**src/rtl/pipe_pkg.sv**
```systemverilog
// Shared pipeline definitions: datapath widths, MEM-stage FSM states and the
// word-alignment helper used by the memory stage.
package pipe_pkg;

    localparam int DATA_W = 32;
    localparam int REG_W  = 5;

    typedef enum logic {
        IDLE   = 1'b0,
        ACCESS = 1'b1
    } mem_state_e;

    function automatic logic is_misaligned(input logic [1:0] addr_lsb);
        return addr_lsb != 2'b00;
    endfunction

endpackage

```
**src/rtl/dmem_access_fsm.sv**
```systemverilog
// Data-memory request sequencer: IDLE/ACCESS state machine that holds the
// request stable from the EX/MEM register until the memory answers ready.
module dmem_access_fsm
    import pipe_pkg::*;
(
    input  logic              clk,
    input  logic              rst,
    input  logic              op_load,
    input  logic              dmem_ready,
    input  logic              mem_write_p0,
    input  logic [DATA_W-1:0] addr_p0,
    input  logic [DATA_W-1:0] wdata_p0,
    output logic              dmem_req,
    output logic              dmem_we,
    output logic [DATA_W-1:0] dmem_addr,
    output logic [DATA_W-1:0] dmem_wdata,
    output logic              stall
);

    mem_state_e state;
    mem_state_e state_nxt;

    always_ff @(posedge clk) begin
        if (rst) begin
            state <= IDLE;
        end else begin
            state <= state_nxt;
        end
    end

    // op_load only matters when EX/MEM actually loads: always in IDLE, and
    // in ACCESS only on the edge where the current access completes.
    always_comb begin
        state_nxt = state;
        dmem_req  = 1'b0;
        dmem_we   = 1'b0;
        stall     = 1'b0;
        case (state)
            IDLE: begin
                if (op_load) begin
                    state_nxt = ACCESS;
                end
            end
            ACCESS: begin
                dmem_req = 1'b1;
                dmem_we  = mem_write_p0;
                stall    = ~dmem_ready;
                if (dmem_ready) begin
                    state_nxt = op_load ? ACCESS : IDLE;
                end
            end
            default: state_nxt = IDLE;
        endcase
    end

    // EX/MEM holds while stalled, so address and data stay stable for free.
    assign dmem_addr  = addr_p0;
    assign dmem_wdata = wdata_p0;

endmodule

```
**src/rtl/mem_stage.sv**
```systemverilog
// MEM pipeline stage: EX/MEM and MEM/WB registers around a data-memory access
// sequencer, with stall generation and misaligned-access detection.
module mem_stage
    import pipe_pkg::*;
(
    input  logic              clk,
    input  logic              rst,
    input  logic              ex_valid,
    input  logic [DATA_W-1:0] ex_alu_result,
    input  logic [DATA_W-1:0] ex_write_data,
    input  logic [REG_W-1:0]  ex_write_reg,
    input  logic              ex_reg_write,
    input  logic              ex_mem_read,
    input  logic              ex_mem_write,
    input  logic              ex_mem_to_reg,
    output logic              dmem_req,
    output logic              dmem_we,
    output logic [DATA_W-1:0] dmem_addr,
    output logic [DATA_W-1:0] dmem_wdata,
    input  logic              dmem_ready,
    input  logic [DATA_W-1:0] dmem_rdata,
    output logic [DATA_W-1:0] ex_mem_alu_result,
    output logic [REG_W-1:0]  ex_mem_write_reg,
    output logic              ex_mem_reg_write,
    output logic [DATA_W-1:0] mem_wb_write_data,
    output logic [REG_W-1:0]  mem_wb_write_reg,
    output logic              mem_wb_reg_write,
    output logic              stall,
    output logic              misalign_err
);

    logic              vld_p0;
    logic [DATA_W-1:0] alu_p0;
    logic [DATA_W-1:0] wdata_p0;
    logic [REG_W-1:0]  wreg_p0;
    logic              reg_write_p0;
    logic              mem_read_p0;
    logic              mem_write_p0;
    logic              mem_to_reg_p0;

    logic [DATA_W-1:0] wb_data_p1;
    logic [REG_W-1:0]  wreg_p1;
    logic              vld_p1;
    logic              misalign_p1;

    logic op_load;
    logic misaligned_p0;

    assign op_load = ex_valid && (ex_mem_read || ex_mem_write)
                     && !is_misaligned(ex_alu_result[1:0]);
    assign misaligned_p0 = vld_p0 && (mem_read_p0 || mem_write_p0)
                           && is_misaligned(alu_p0[1:0]);

    dmem_access_fsm u_fsm (
        .clk          (clk),
        .rst          (rst),
        .op_load      (op_load),
        .dmem_ready   (dmem_ready),
        .mem_write_p0 (mem_write_p0),
        .addr_p0      (alu_p0),
        .wdata_p0     (wdata_p0),
        .dmem_req     (dmem_req),
        .dmem_we      (dmem_we),
        .dmem_addr    (dmem_addr),
        .dmem_wdata   (dmem_wdata),
        .stall        (stall)
    );

    // EX -> MEM boundary (p0)
    always_ff @(posedge clk) begin
        if (rst) begin
            vld_p0        <= 1'b0;
            alu_p0        <= '0;
            wdata_p0      <= '0;
            wreg_p0       <= '0;
            reg_write_p0  <= 1'b0;
            mem_read_p0   <= 1'b0;
            mem_write_p0  <= 1'b0;
            mem_to_reg_p0 <= 1'b0;
        end else if (!stall) begin
            vld_p0        <= ex_valid;
            alu_p0        <= ex_alu_result;
            wdata_p0      <= ex_write_data;
            wreg_p0       <= ex_write_reg;
            reg_write_p0  <= ex_reg_write;
            mem_read_p0   <= ex_mem_read;
            mem_write_p0  <= ex_mem_write;
            mem_to_reg_p0 <= ex_mem_to_reg;
        end
    end

    // MEM -> WB boundary (p1); a stalled cycle inserts a bubble
    always_ff @(posedge clk) begin
        if (rst) begin
            wb_data_p1  <= '0;
            wreg_p1     <= '0;
            vld_p1      <= 1'b0;
            misalign_p1 <= 1'b0;
        end else begin
            if (stall) begin
                vld_p1 <= 1'b0;
            end else begin
                wb_data_p1 <= mem_to_reg_p0 ? dmem_rdata : alu_p0;
                wreg_p1    <= wreg_p0;
                vld_p1     <= vld_p0 && reg_write_p0 && !misaligned_p0;
            end
            misalign_p1 <= !stall && misaligned_p0;
        end
    end

    assign ex_mem_alu_result = alu_p0;
    assign ex_mem_write_reg  = wreg_p0;
    assign ex_mem_reg_write  = reg_write_p0 && vld_p0 && !mem_read_p0;
    assign mem_wb_write_data = wb_data_p1;
    assign mem_wb_write_reg  = wreg_p1;
    assign mem_wb_reg_write  = vld_p1;
    assign misalign_err      = misalign_p1;

endmodule
```
**config.mk**
```make
export PLATFORM = ihp-sg13g2
export DESIGN_NAME = mem_stage
export DESIGN_NICKNAME = d
export VERILOG_FILES = /design/src/rtl/pipe_pkg.sv /design/src/rtl/dmem_access_fsm.sv /design/src/rtl/mem_stage.sv
export SDC_FILE = /design/constraint.sdc
export NUM_CORES = 1
export LEC_CHECK = 0
export BUFFER_PORTS_ARGS = -buffer_cell sg13g2_buf_2
export CAP_MARGIN = 30
export CORE_ASPECT_RATIO = 1.1
export CORE_MARGIN = 20
export CORE_UTILIZATION = 30
export DETAILED_ROUTE_END_ITERATION = 16
export PLACE_DENSITY = 0.62
export SLEW_MARGIN = 5
export SYNTH_ARGS = -nofsm -noshare
export SYNTH_HDL_FRONTEND = slang
export SYNTH_SLANG_ARGS = --single-unit
export TNS_END_PERCENT = 50
```
**constraint.sdc**
```tcl
create_clock -name clk -period 0.8 [get_ports clk]
set_clock_uncertainty 0.15 [all_clocks]
set_input_delay 0.08 -clock clk [delete_from_list [all_inputs] [get_ports clk]]
set_output_delay 0.08 -clock clk [all_outputs]
set_load 0.05 [all_outputs]
```
# ---- Yosys cells after proc, flatten, opt, wreduce, memory -nomap -nowiden
# Index checks and enable logic that the tools add are counted.
dict set report classes {
  bitwise 2
  n_reduce_logical 17
  muxes 7
}
# cell n
set op_table {}
lappend op_table {{32-bit two-way mux} 1}
lappend op_table {{1-bit logical AND} 8}
lappend op_table {{1-bit two-way mux} 5}
lappend op_table {{1-bit zero test} 4}
lappend op_table {{2-bit nonzero test} 2}
lappend op_table {{1-bit logical OR} 2}
lappend op_table {{1-bit inverter} 2}
lappend op_table {{1-bit one-hot mux with 2 select lines} 1}
lappend op_table {{2-bit OR reduction} 1}
dict set report word_totals {
  ff_bits 114
  output_inout_bits 144
  elab_cells 39
}

# ---- Logic depth before layout (Yosys ltp)
# Gate-level depths: netlist of run 1.
dict set report logic_depth {
  ltp_word 6
  mapped_depth 6
  depth_no_buf 4
}

# ---- Cells and area by module
# A second synthesis of run 1 with hierarchy kept.
dict set report unflattened {
  hier_cells 602
  hier_area_um2 10423.7
}
# module area_per_inst_um2 n_inst cells_each
set modules_own_cells {}
lappend modules_own_cells {mem_stage 9854.0 1 531}
lappend modules_own_cells {dmem_access_fsm 569.7 1 71}

# ---- Least setup slack after synthesis of run 1
# No wires, ideal clock.
dict set report synth_path {
  path_type {flip-flop to flip-flop}
  start {register u_fsm.state}
  end {register alu_p0[1] (netlist: ex_mem_alu_result[1])}
  stages_incl_launch_ff 7
  t_arrival_ns 0.801
  synth_period_minus_slack_ns 1.080
  path_buffers 2
  required_ns 0.522
  slack_ns -0.280
  cell_sequence {dfrbpq_1 nand2b_2 buf_16 inv_16 buf_16 nand2_2 a21oi_2}
}
dict set report synth_via {
  elab_chain_cells 1
}
# element line_no
set synth_lines {}
lappend synth_lines {{start, declared} dmem_access_fsm.sv:20} ;# mem_state_e state;
lappend synth_lines {{start signal, assigned} dmem_access_fsm.sv:27} ;# state <= state_nxt;
lappend synth_lines {{1-bit two-way mux} dmem_access_fsm.sv:38} ;# case (state)
lappend synth_lines {{net stall} mem_stage.sv:28} ;# output logic stall,
lappend synth_lines {{end signal, assigned} mem_stage.sv:82} ;# alu_p0 <= ex_alu_result;
lappend synth_lines {{end, declared} mem_stage.sv:33} ;# logic [DATA_W-1:0] alu_p0;
# The timed path passes the listed nets, and every way through them passes these cells.
# A chain may end at the register's enable or synchronous reset.

# ---- Worst setup path in the final report of run 1
dict set report layout_path {
  start {register u_fsm.state}
  end {output dmem_we}
}
dict set report layout_via {
  elab_chain_cells 1
}
# element line_no
set layout_lines {}
lappend layout_lines {{1-bit two-way mux} dmem_access_fsm.sv:38}
lappend layout_lines {{end, declared} mem_stage.sv:17} ;# output logic dmem_we,
# Every way passes these cells.

==> results.ini, run 1 <==
[logic_synthesis]
synthTopCellsByArea=dfrbpq_1, nand2_2, a21oi_2
yosys.area.top_type=dfrbpq_1
synth_cell_type_count=21
syn-instance-count=570
synth-seq-cells=114
synth.top_cell.area_share_pct=52.51
synth-seq-area-share_pct=52.51
syn-cell-area_um2=10640
avgSynthCellArea_um2=18.66
ys_warn_count=1

[timing]
final_hold_viol_count=7
fin_ws_ns=-0.4303
tightest_slew_ns=0.2559
rsz0062_at_grt=yes
drv_slew=0
finalCriticalPeriod_ns=1.230
period_share_pct=153.8
fmax_mhz=812.8
drv_fanout=1
hold_slack_ns=-0.01863
setup_viol=258
maxSlewHeadroom_pct=89.79

[drt]
routed_wl_um=36340
drtIter0Drc=436
antenna_left=0
viasPerCell=5.085
drtPass1Iterations=4
wl_per_cell_um=29.76
num_vias=6209
drc=0

[layout]
layout.cells.non_filler=1221
drive_above_1_share_pct=51.76
nNetsFinal=1318
diodes=0
syn2layout_area_growth_pct=99.83

[floorplan]
die_x_um=219.5
dieArea_um2=52130
io_pins=253
start_util_pct=30.82
n_tap_cell=0
chipHeight_um=237.5
fp-row-count=51
coreArea_um2=34520

[global_route]
grt_pass1_vias=6300
antenna_found_initial=0
grt-ovfl-total=0
grt_max_degree=17
track_usage_pct=8.806
grt_pass1_wl_um=49870

[min_path]
hold_end=mem_wb_write_data[26]
hold_class=primary input to flop
hold_path_depth=6
min-delay-start=rst

[clocking]
root_buffer=buf_8
cts_sinks=114
clockBufferDepth=3
clk_pin_slew_worst_paths_ns=0.03
hold_buffers=110
cts_tree=done
numCtsBuffers=49
htree_levels=5
clk_latency_ns=0.37

[critical_path]
worstPathMaxFanout=2
timing.rr.end=mem_wb_write_data[5]
criticalPathCategory=flop to output pin
reg2reg_slack_ns=-0.39
crit_required_ns=0.57
endpoint_kind=output pin
rr_worst_depth=8
arrival_ns=1.00
cp-start-kind=flop
r2r-start=u_fsm.state

[placed_design]
hpwl_um=21530
preCtsSetupSlack_ns=-0.5399
dp_cells=986
io_buffer_count=252
routabilityCongestion=0.5563

[power_and_ir_drop]
intPower_mw=15.74
switchingPower_mw=4.143
switching_share_pct=20.83
p_comb_share_pct=15.9
power_mw=19.89
power_density_nw_per_um2=935.8
p_leak_nw=1130
ir_drop_mv=15.48
clock_power_share_pct=42.4
p_seq_share_pct=41.7

[outcome]
violations=hold timing, fanout limit, setup timing
run_status=complete, but fails checks

[job]
maxCapViolCount=0

-- what timing repair did --
item                                   CTS  global route
setup endpoints to repair              258           258
pin swaps                                2             5
endpoints found under the hold margin  112             8
setup buffers                           48            14
resized for setup                      258            90
-- critical path, cell delays in order (launching register included) --
cell and delay, ns:
dfrbpq_2 0.19, buf_1 0.09, buf_8 0.08, buf_8 0.06
and2_1 0.11, buf_8 0.10
-- cell families (layout without fill, tap and decap cells) --
group	Yosys count	in the layout	share of synthesized area [%]
simple gates	201	201	17.96
buf+inv	77	615	11.24
other cells	1	114	0.06824
flops	114	114	52.51
compound gates	177	177	18.22
-- per-layer routing --
metal   vias up  share of wire, %  GRT usage (%)  wire [um]
Metal4        2               5.7         0.6971       2060
Metal5        -              0.10        0.03331         37
Metal3      235                35          11.40      12800
Metal2     2838                59          24.85      21450
Metal1     3134                 -              -          -
-- worst max-delay path by stage --
stage                      from                    to  slack [ns]  cells past startpoint
finish              u_fsm.state               dmem_we       -0.43                      5
global route        u_fsm.state                 stall       -0.49                      6
CTS                 u_fsm.state                 stall       -0.42                      6
detailed placement   dmem_ready          wdata_p0[10]       -0.54                      8
global placement     dmem_ready   mem_wb_write_reg[0]       -0.27                      7
floorplan           u_fsm.state  ex_mem_alu_result[1]       -0.18                      6
-- power by group through the flow --
stage               sequential [mW]  combinational (mW)  clock, mW
floorplan                      8.74               0.708          0
global placement               8.26                1.95          0
detailed placement             8.26                1.96          0
CTS                            8.25                2.95       8.47
global route                   8.31                3.32       8.88
finish                         8.29                3.17       8.43
-- metrics by stage --
| step | area [um2] | util (%) | TNS (ns) |
|---|---|---|---|
| after floorplan | 11480 | - | -18.53 |
| after global placement | 14380 | 41.66 | -23.09 |
| after detailed placement | 14390 | 41.68 | -39.38 |
| after CTS | 20460 | 59.28 | -61.38 |
| after global routing | 21250 | 61.58 | -73.27 |
| final | 21250 | 61.58 | -56.31 |
-- synth_stat cells, drive strengths merged --
master	count
nand2	159
o21ai	33
nor2b	32
nor4	2
buf	75
dfrbpq	114
nor2	4
tiehi	1
nand2b	1
inv	2
a21oi	144
nand3	1
and2	1
or2	1
-- area by class of cell --
class,count,area (um2)
Clock buffer,49,1504
Clock inverter,14,76.20
Fill cell,1605,13260
Inverter,2,39.92
Multi-Input combinational cell,378,3928
Sequential cell,114,5663
Tie cell,114,827.4
Timing Repair Buffer,550,9215
-- layout by cell type, fill, tap and decap left out --
cell type and instances:
nor4_2 2, a21oi_1 77, buf_16 74, inv_1 15, buf_2 191, buf_1 81
o21ai_1 33, or2_1 1, nor2_1 3, dfrbpq_2 43, nor2b_1 32, nand2_2 109
dfrbpq_1 71, a21oi_2 67, nand3_1 1, buf_8 129, nand2b_2 1, nand2_1 50
tiehi 114, and2_1 1, dlygate4sd3_1 110, nor2_2 1, inv_16 1, buf_4 14
Power figures use the tool's default switching activity.
==> run 2, diff against run 1 <==
--- a/config.mk
+++ b/config.mk
@@ -5,13 +5,14 @@
 export SDC_FILE = /design/constraint.sdc
 export NUM_CORES = 1
 export LEC_CHECK = 0
+export ABC_AREA = 1
 export BUFFER_PORTS_ARGS = -buffer_cell sg13g2_buf_2
 export CAP_MARGIN = 30
 export CORE_ASPECT_RATIO = 1.1
 export CORE_MARGIN = 20
 export CORE_UTILIZATION = 30
 export DETAILED_ROUTE_END_ITERATION = 16
-export PLACE_DENSITY = 0.62
+export PLACE_DENSITY = 0.63
 export SLEW_MARGIN = 5
 export SYNTH_ARGS = -nofsm -noshare
 export SYNTH_HDL_FRONTEND = slang
==> run 2 against run 1 <==
Net effect: the flow still finishes with violations (hold timing, fanout limit, setup timing); via count is 3.4% higher; fmax increased by 3.8%; sequential power hardly changed; total power fell by 0.89%; count of clock-buffer cells in the layout unchanged; wire length shrank 1.7%; largest power group unchanged.
==> results.ini, run 2 <==
[placed_design]
routabilityCongestion=0.5599
preCtsSetupSlack_ns=-0.4195
io_buffer_count=252
dp_cells=1040
hpwl_um=22440

[timing]
maxSlewHeadroom_pct=91.47
fmax_mhz=844.0
setup-tns-final_ns=-54.05
setup_viol=258
drv_fanout=1
rsz0062_at_grt=yes
tightest_slew_ns=0.2139
hold_slack_ns=-0.1192
finalCriticalPeriod_ns=1.185
final_hold_viol_count=20
period_share_pct=148.1
fin_ws_ns=-0.3848
drv_slew=0

[floorplan]
fp-row-count=49
dieArea_um2=49570
coreArea_um2=32180
n_tap_cell=0
start_util_pct=31.08
io_pins=253
die_x_um=214.1
chipHeight_um=231.5

[global_route]
grt_max_degree=17
busiest_layer=Metal2
use_metal4_pct=1.501
grt_util_metal3_pct=12.35
track_usage_pct=9.177
antenna_found_initial=0
use_metal2_pct=24.23
grt-ovfl-total=0
grt_pass1_wl_um=49870
grt_pass1_vias=6497

[drt]
antenna_left=0
routed_wl_um=35740
wl_per_cell_um=28.16
viasPerCell=5.059
drtPass1Iterations=4
drc=0
drtIter0Drc=354
num_vias=6420

[logic_synthesis]
synth_cell_type_count=21
synth-seq-cells=114
syn-cell-area_um2=10000
syn-instance-count=640
synthTopCellsByArea=dfrbpq_1, nor2_1, nand2_1
synth.top_cell.area_share_pct=55.83
avgSynthCellArea_um2=15.63
synth-seq-area-share_pct=55.83
synth_common_cells=nor2_1, dfrbpq_1, nand2_1
synth.most_common_cell=nor2_1
yosys.area.top_type=dfrbpq_1
ys_warn_count=1
ys.flop_type=dfrbpq_1

[critical_path]
worstPathMaxFanout=8
criticalPathCategory=flop to flop
timing.rr.end=ex_mem_alu_result[0]
cp-start-kind=flop
arrival_ns=1.27
crit_required_ns=0.89
rr_worst_depth=9
r2r-start=u_fsm.state
endpoint_kind=flop
reg2reg_slack_ns=-0.38

[layout]
syn2layout_area_growth_pct=101.8
final_cell_mix=buf_2, buf_8, nor2_1
layout_commonest_cell=buf_2
nNetsFinal=1366
layout.cells.non_filler=1269
drive_above_1_share_pct=41.45
diodes=0

[min_path]
hold_class=primary input to flop
min-delay-start=rst
hold_end=mem_wb_reg_write
hold_path_depth=5

[clocking]
clk_latency_ns=0.38
numCtsBuffers=49
cts_sinks=114
clockBufferDepth=3
cts_tree=done
root_buffer=buf_8
htree_levels=5
clk_pin_slew_worst_paths_ns=0.02

[outcome]
run_status=complete, but fails checks
violations=hold timing, fanout limit, setup timing

[power_and_ir_drop]
p_leak_nw=1016
power_mw=19.71
ir_drop_mv=18.88
power_density_nw_per_um2=976.5

[job]
maxCapViolCount=0

## run 2: layout make-up
cell class              count  area [um2]
clock buffers              49        1504
clock inverters            14       76.20
fillers                  1493       12000
inverters                  38       215.9
multi-input cells         411        3638
flip-flops and latches    114        5683
tie cells                 114       827.4
repair buffers            529        8241
## run 2: per-stage QoR
| stage | area [um2] | utilization, % |
|---|---|---|
| after CTS | 19130 | 59.43 |
| after global placement | 13670 | 42.49 |
| after floorplan | 10850 | - |
| final | 20190 | 62.72 |
| after global routing | 20190 | 62.72 |
| after detailed placement | 13680 | 42.51 |
## run 2: worst max-delay path by stage
stage          cells past startpoint  slack, ns   startpoint                   end
2_1_floorplan                      6      -0.22  u_fsm.state          mem_write_p0
3_3_place_gp                       6      -0.23  u_fsm.state          wdata_p0[20]
3_5_place_dp                       7      -0.42  u_fsm.state  ex_mem_alu_result[3]
4_1_cts                            5      -0.40  u_fsm.state                 stall
5_1_grt                            5      -0.43  u_fsm.state                 stall
6_report                           9      -0.38  u_fsm.state  ex_mem_alu_result[0]
## run 2: per-layer routing
layer	share of wire, %	wire length, um	vias up
Metal1	-	-	3236
Metal2	56	20140	2953
Metal3	37	13160	231
Metal4	6.8	2433	0
Metal5	0	0	-
## run 2: what timing repair did
action	CTS	global route
gates resized for setup	239	150
pin swaps	4	12
hold buffers	109	1
setup endpoints to repair	258	258
hold endpoints to repair	108	29
setup buffers	47	16
## run 2: cell families (layout without fill, tap and decap cells)
logic type,after synthesis,count (layout),synth area share (%)
other cells,1,114,0.07256
flops,114,114,55.83
compound gates,34,34,3.084
simple gates,377,377,29.78
buf+inv,114,630,11.23
## run 2: report_power, final
part           internal [mW]  switching, mW
Combinational           1.48           1.47
Sequential              8.13          0.191
Clock                   5.97           2.47
Total                   15.6           4.13
## run 2: worst max-delay path: stages, from the launching register on
cell	delay, ns
dfrbpq_2	0.18
nor2b_2	0.11
buf_8	0.09
buf_2	0.09
buf_16	0.08
buf_16	0.07
buf_16	0.07
buf_8	0.08
nor2_1	0.05
nor3_2	0.09
==> run 3, diff against run 2 <==
--- a/config.mk
+++ b/config.mk
@@ -11,8 +11,8 @@
 export CORE_ASPECT_RATIO = 1.1
 export CORE_MARGIN = 20
 export CORE_UTILIZATION = 30
+export CTS_BUF_LIST = sg13g2_buf_8
 export DETAILED_ROUTE_END_ITERATION = 16
-export PLACE_DENSITY = 0.63
 export SLEW_MARGIN = 5
 export SYNTH_ARGS = -nofsm -noshare
 export SYNTH_HDL_FRONTEND = slang
==> run 3 against run 2 <==
Net effect: the run ends with fanout limit, setup timing unresolved; total power down 9.3%; utilization is 2.7 points lower; via count is 1.8% lower; critical endpoint is now mem_wb_write_data[24]; largest cell class unchanged; largest power group is now sequential cells.
==> results.ini, run 3 (same netlist as run 2, synthesis figures left out) <==
[outcome]
run_status=complete, but fails checks
violations=fanout limit, setup timing

[clocking]
clk_latency_ns=0.31
numCtsBuffers=49
cts_tree=done
hold_buffers=107
cts_sinks=114
root_buffer=buf_8
clk_pin_slew_worst_paths_ns=0.03
clockBufferDepth=3
htree_levels=5

[drt]
drc=0
antenna_left=0
viasPerCell=5.050
drtIter0Drc=357
drtPass1Iterations=4
routed_wl_um=35410
num_vias=6307
wl_per_cell_um=28.35

[placed_design]
hpwl_um=22600
io_buffer_count=252
preCtsSetupSlack_ns=-0.2706
routabilityCongestion=0.5546

[critical_path]
r2r-start=u_fsm.state
rr_worst_depth=7
cp_common_cell=buf_2
critPathTopFamily=buffers and inverters
crit_required_ns=0.83
endpoint_kind=flop
cp-start-kind=flop
worstPathMaxFanout=7
path_buf_inv=4
slowest_stage=dfrbpq_2
arrival_ns=1.17
timing.rr.end=mem_wb_write_data[24]
cpPeakStageDelay_ns=0.18
reg2reg_slack_ns=-0.34
criticalPathCategory=flop to flop
path_cells=nor2b_2 -> buf_8 -> buf_16 -> buf_2 -> buf_2 -> nand3_1 -> nand2_1

[floorplan]
chipHeight_um=231.5
start_util_pct=31.08
coreArea_um2=32180
fp-row-count=49
io_pins=253
dieArea_um2=49570
die_x_um=214.1
n_tap_cell=0

[power_and_ir_drop]
p_leak_nw=1040
ir_drop_mv=8.960
power_density_nw_per_um2=925.3

[global_route]
antenna_found_initial=0
grt-ovfl-total=0
track_usage_pct=9.318
grt_pass1_vias=6506
grt_max_degree=17
grt_pass1_wl_um=50880

[timing]
setup_viol=258
drv_slew=0
final_hold_viol_count=0
maxSlewHeadroom_pct=90.36
fmax_mhz=880.5
hold_slack_ns=0.0001043
period_share_pct=142.0
fin_ws_ns=-0.3358
drv_fanout=1
finalCriticalPeriod_ns=1.136
tightest_slew_ns=0.2418
rsz0062_at_grt=yes

[min_path]
hold_end=ex_mem_alu_result[22]
hold_path_depth=4
hold_class=primary input to flop
min-delay-start=rst

[layout]
layout_commonest_cell=buf_2
drive_above_1_share_pct=40.35
syn2layout_area_growth_pct=93.07
nNetsFinal=1346
diodes=0
final_cell_mix=buf_2, nor2_1, buf_8

[job]
maxCapViolCount=0

[run 3: tightest hold or removal path, cell delays in order]
cell	delay, ns
buf_2	0.09
buf_8	0.09
buf_4	0.11
nor3_2	0.05
[run 3: area by class of cell]
cell class	count	area (um2)
multi-input combinational	411	3625
inverter	38	223.2
sequential	114	5639
tie	114	827.4
clock buffer	49	1156
fill	1588	12870
clock inverter	14	76.20
timing repair buffer	509	7766
[run 3: per-stage QoR]
| step | utilization [%] | cells | power (mW) | TNS [ns] | cell area (um2) |
|---|---|---|---|---|---|
| after global routing | 60.01 | 1249 | 18.47 | -52.82 | 19310 |
| after floorplan | - | 753 | 9.407 | -21.53 | 10850 |
| after detailed placement | 42.70 | 1043 | 10.19 | -21.01 | 13740 |
| after CTS | 58.33 | 1240 | 17.72 | -40.80 | 18770 |
| final | 60.01 | 1249 | 17.87 | -38.79 | 19310 |
| after global placement | 42.68 | 1042 | 10.17 | -16.16 | 13740 |
[run 3: what timing repair did]
| item | in CTS | in global routing |
|---|---|---|
| setup endpoints to repair | 258 | 258 |
| hold endpoints to repair | 110 | 14 |
| resized for setup | 241 | 63 |
| pin swaps | 14 | 1 |
| setup buffers | 33 | 9 |
[run 3: worst max path at each step]
| stage | start | cells past startpoint | slack, ns | to |
|---|---|---|---|---|
| 6_report | u_fsm.state | 7 | -0.34 | mem_wb_write_data[24] |
| 2_1_floorplan | u_fsm.state | 6 | -0.22 | mem_write_p0 |
| 3_5_place_dp | rst | 6 | -0.27 | ex_mem_alu_result[17] |
| 3_3_place_gp | u_fsm.state | 6 | -0.19 | wdata_p0[29] |
| 4_1_cts | u_fsm.state | 5 | -0.34 | stall |
| 5_1_grt | u_fsm.state | 5 | -0.37 | stall |
[run 3: report_power, final]
group	internal, mW	switching, mW	total, mW
registers	8.11	0.167	8.27
clock network	4.52	2.17	6.69
logic	1.42	1.49	2.90
[run 3: per-layer routing]
| metal | vias up | track usage [%] | routed length [um] |
|---|---|---|---|
| Metal1 | 3195 | - | - |
| Metal2 | 2908 | 25.49 | 20240 |
| Metal3 | 204 | 12.06 | 12900 |
| Metal4 | 0 | 1.247 | 2264 |
| Metal5 | - | 0 | 0 |
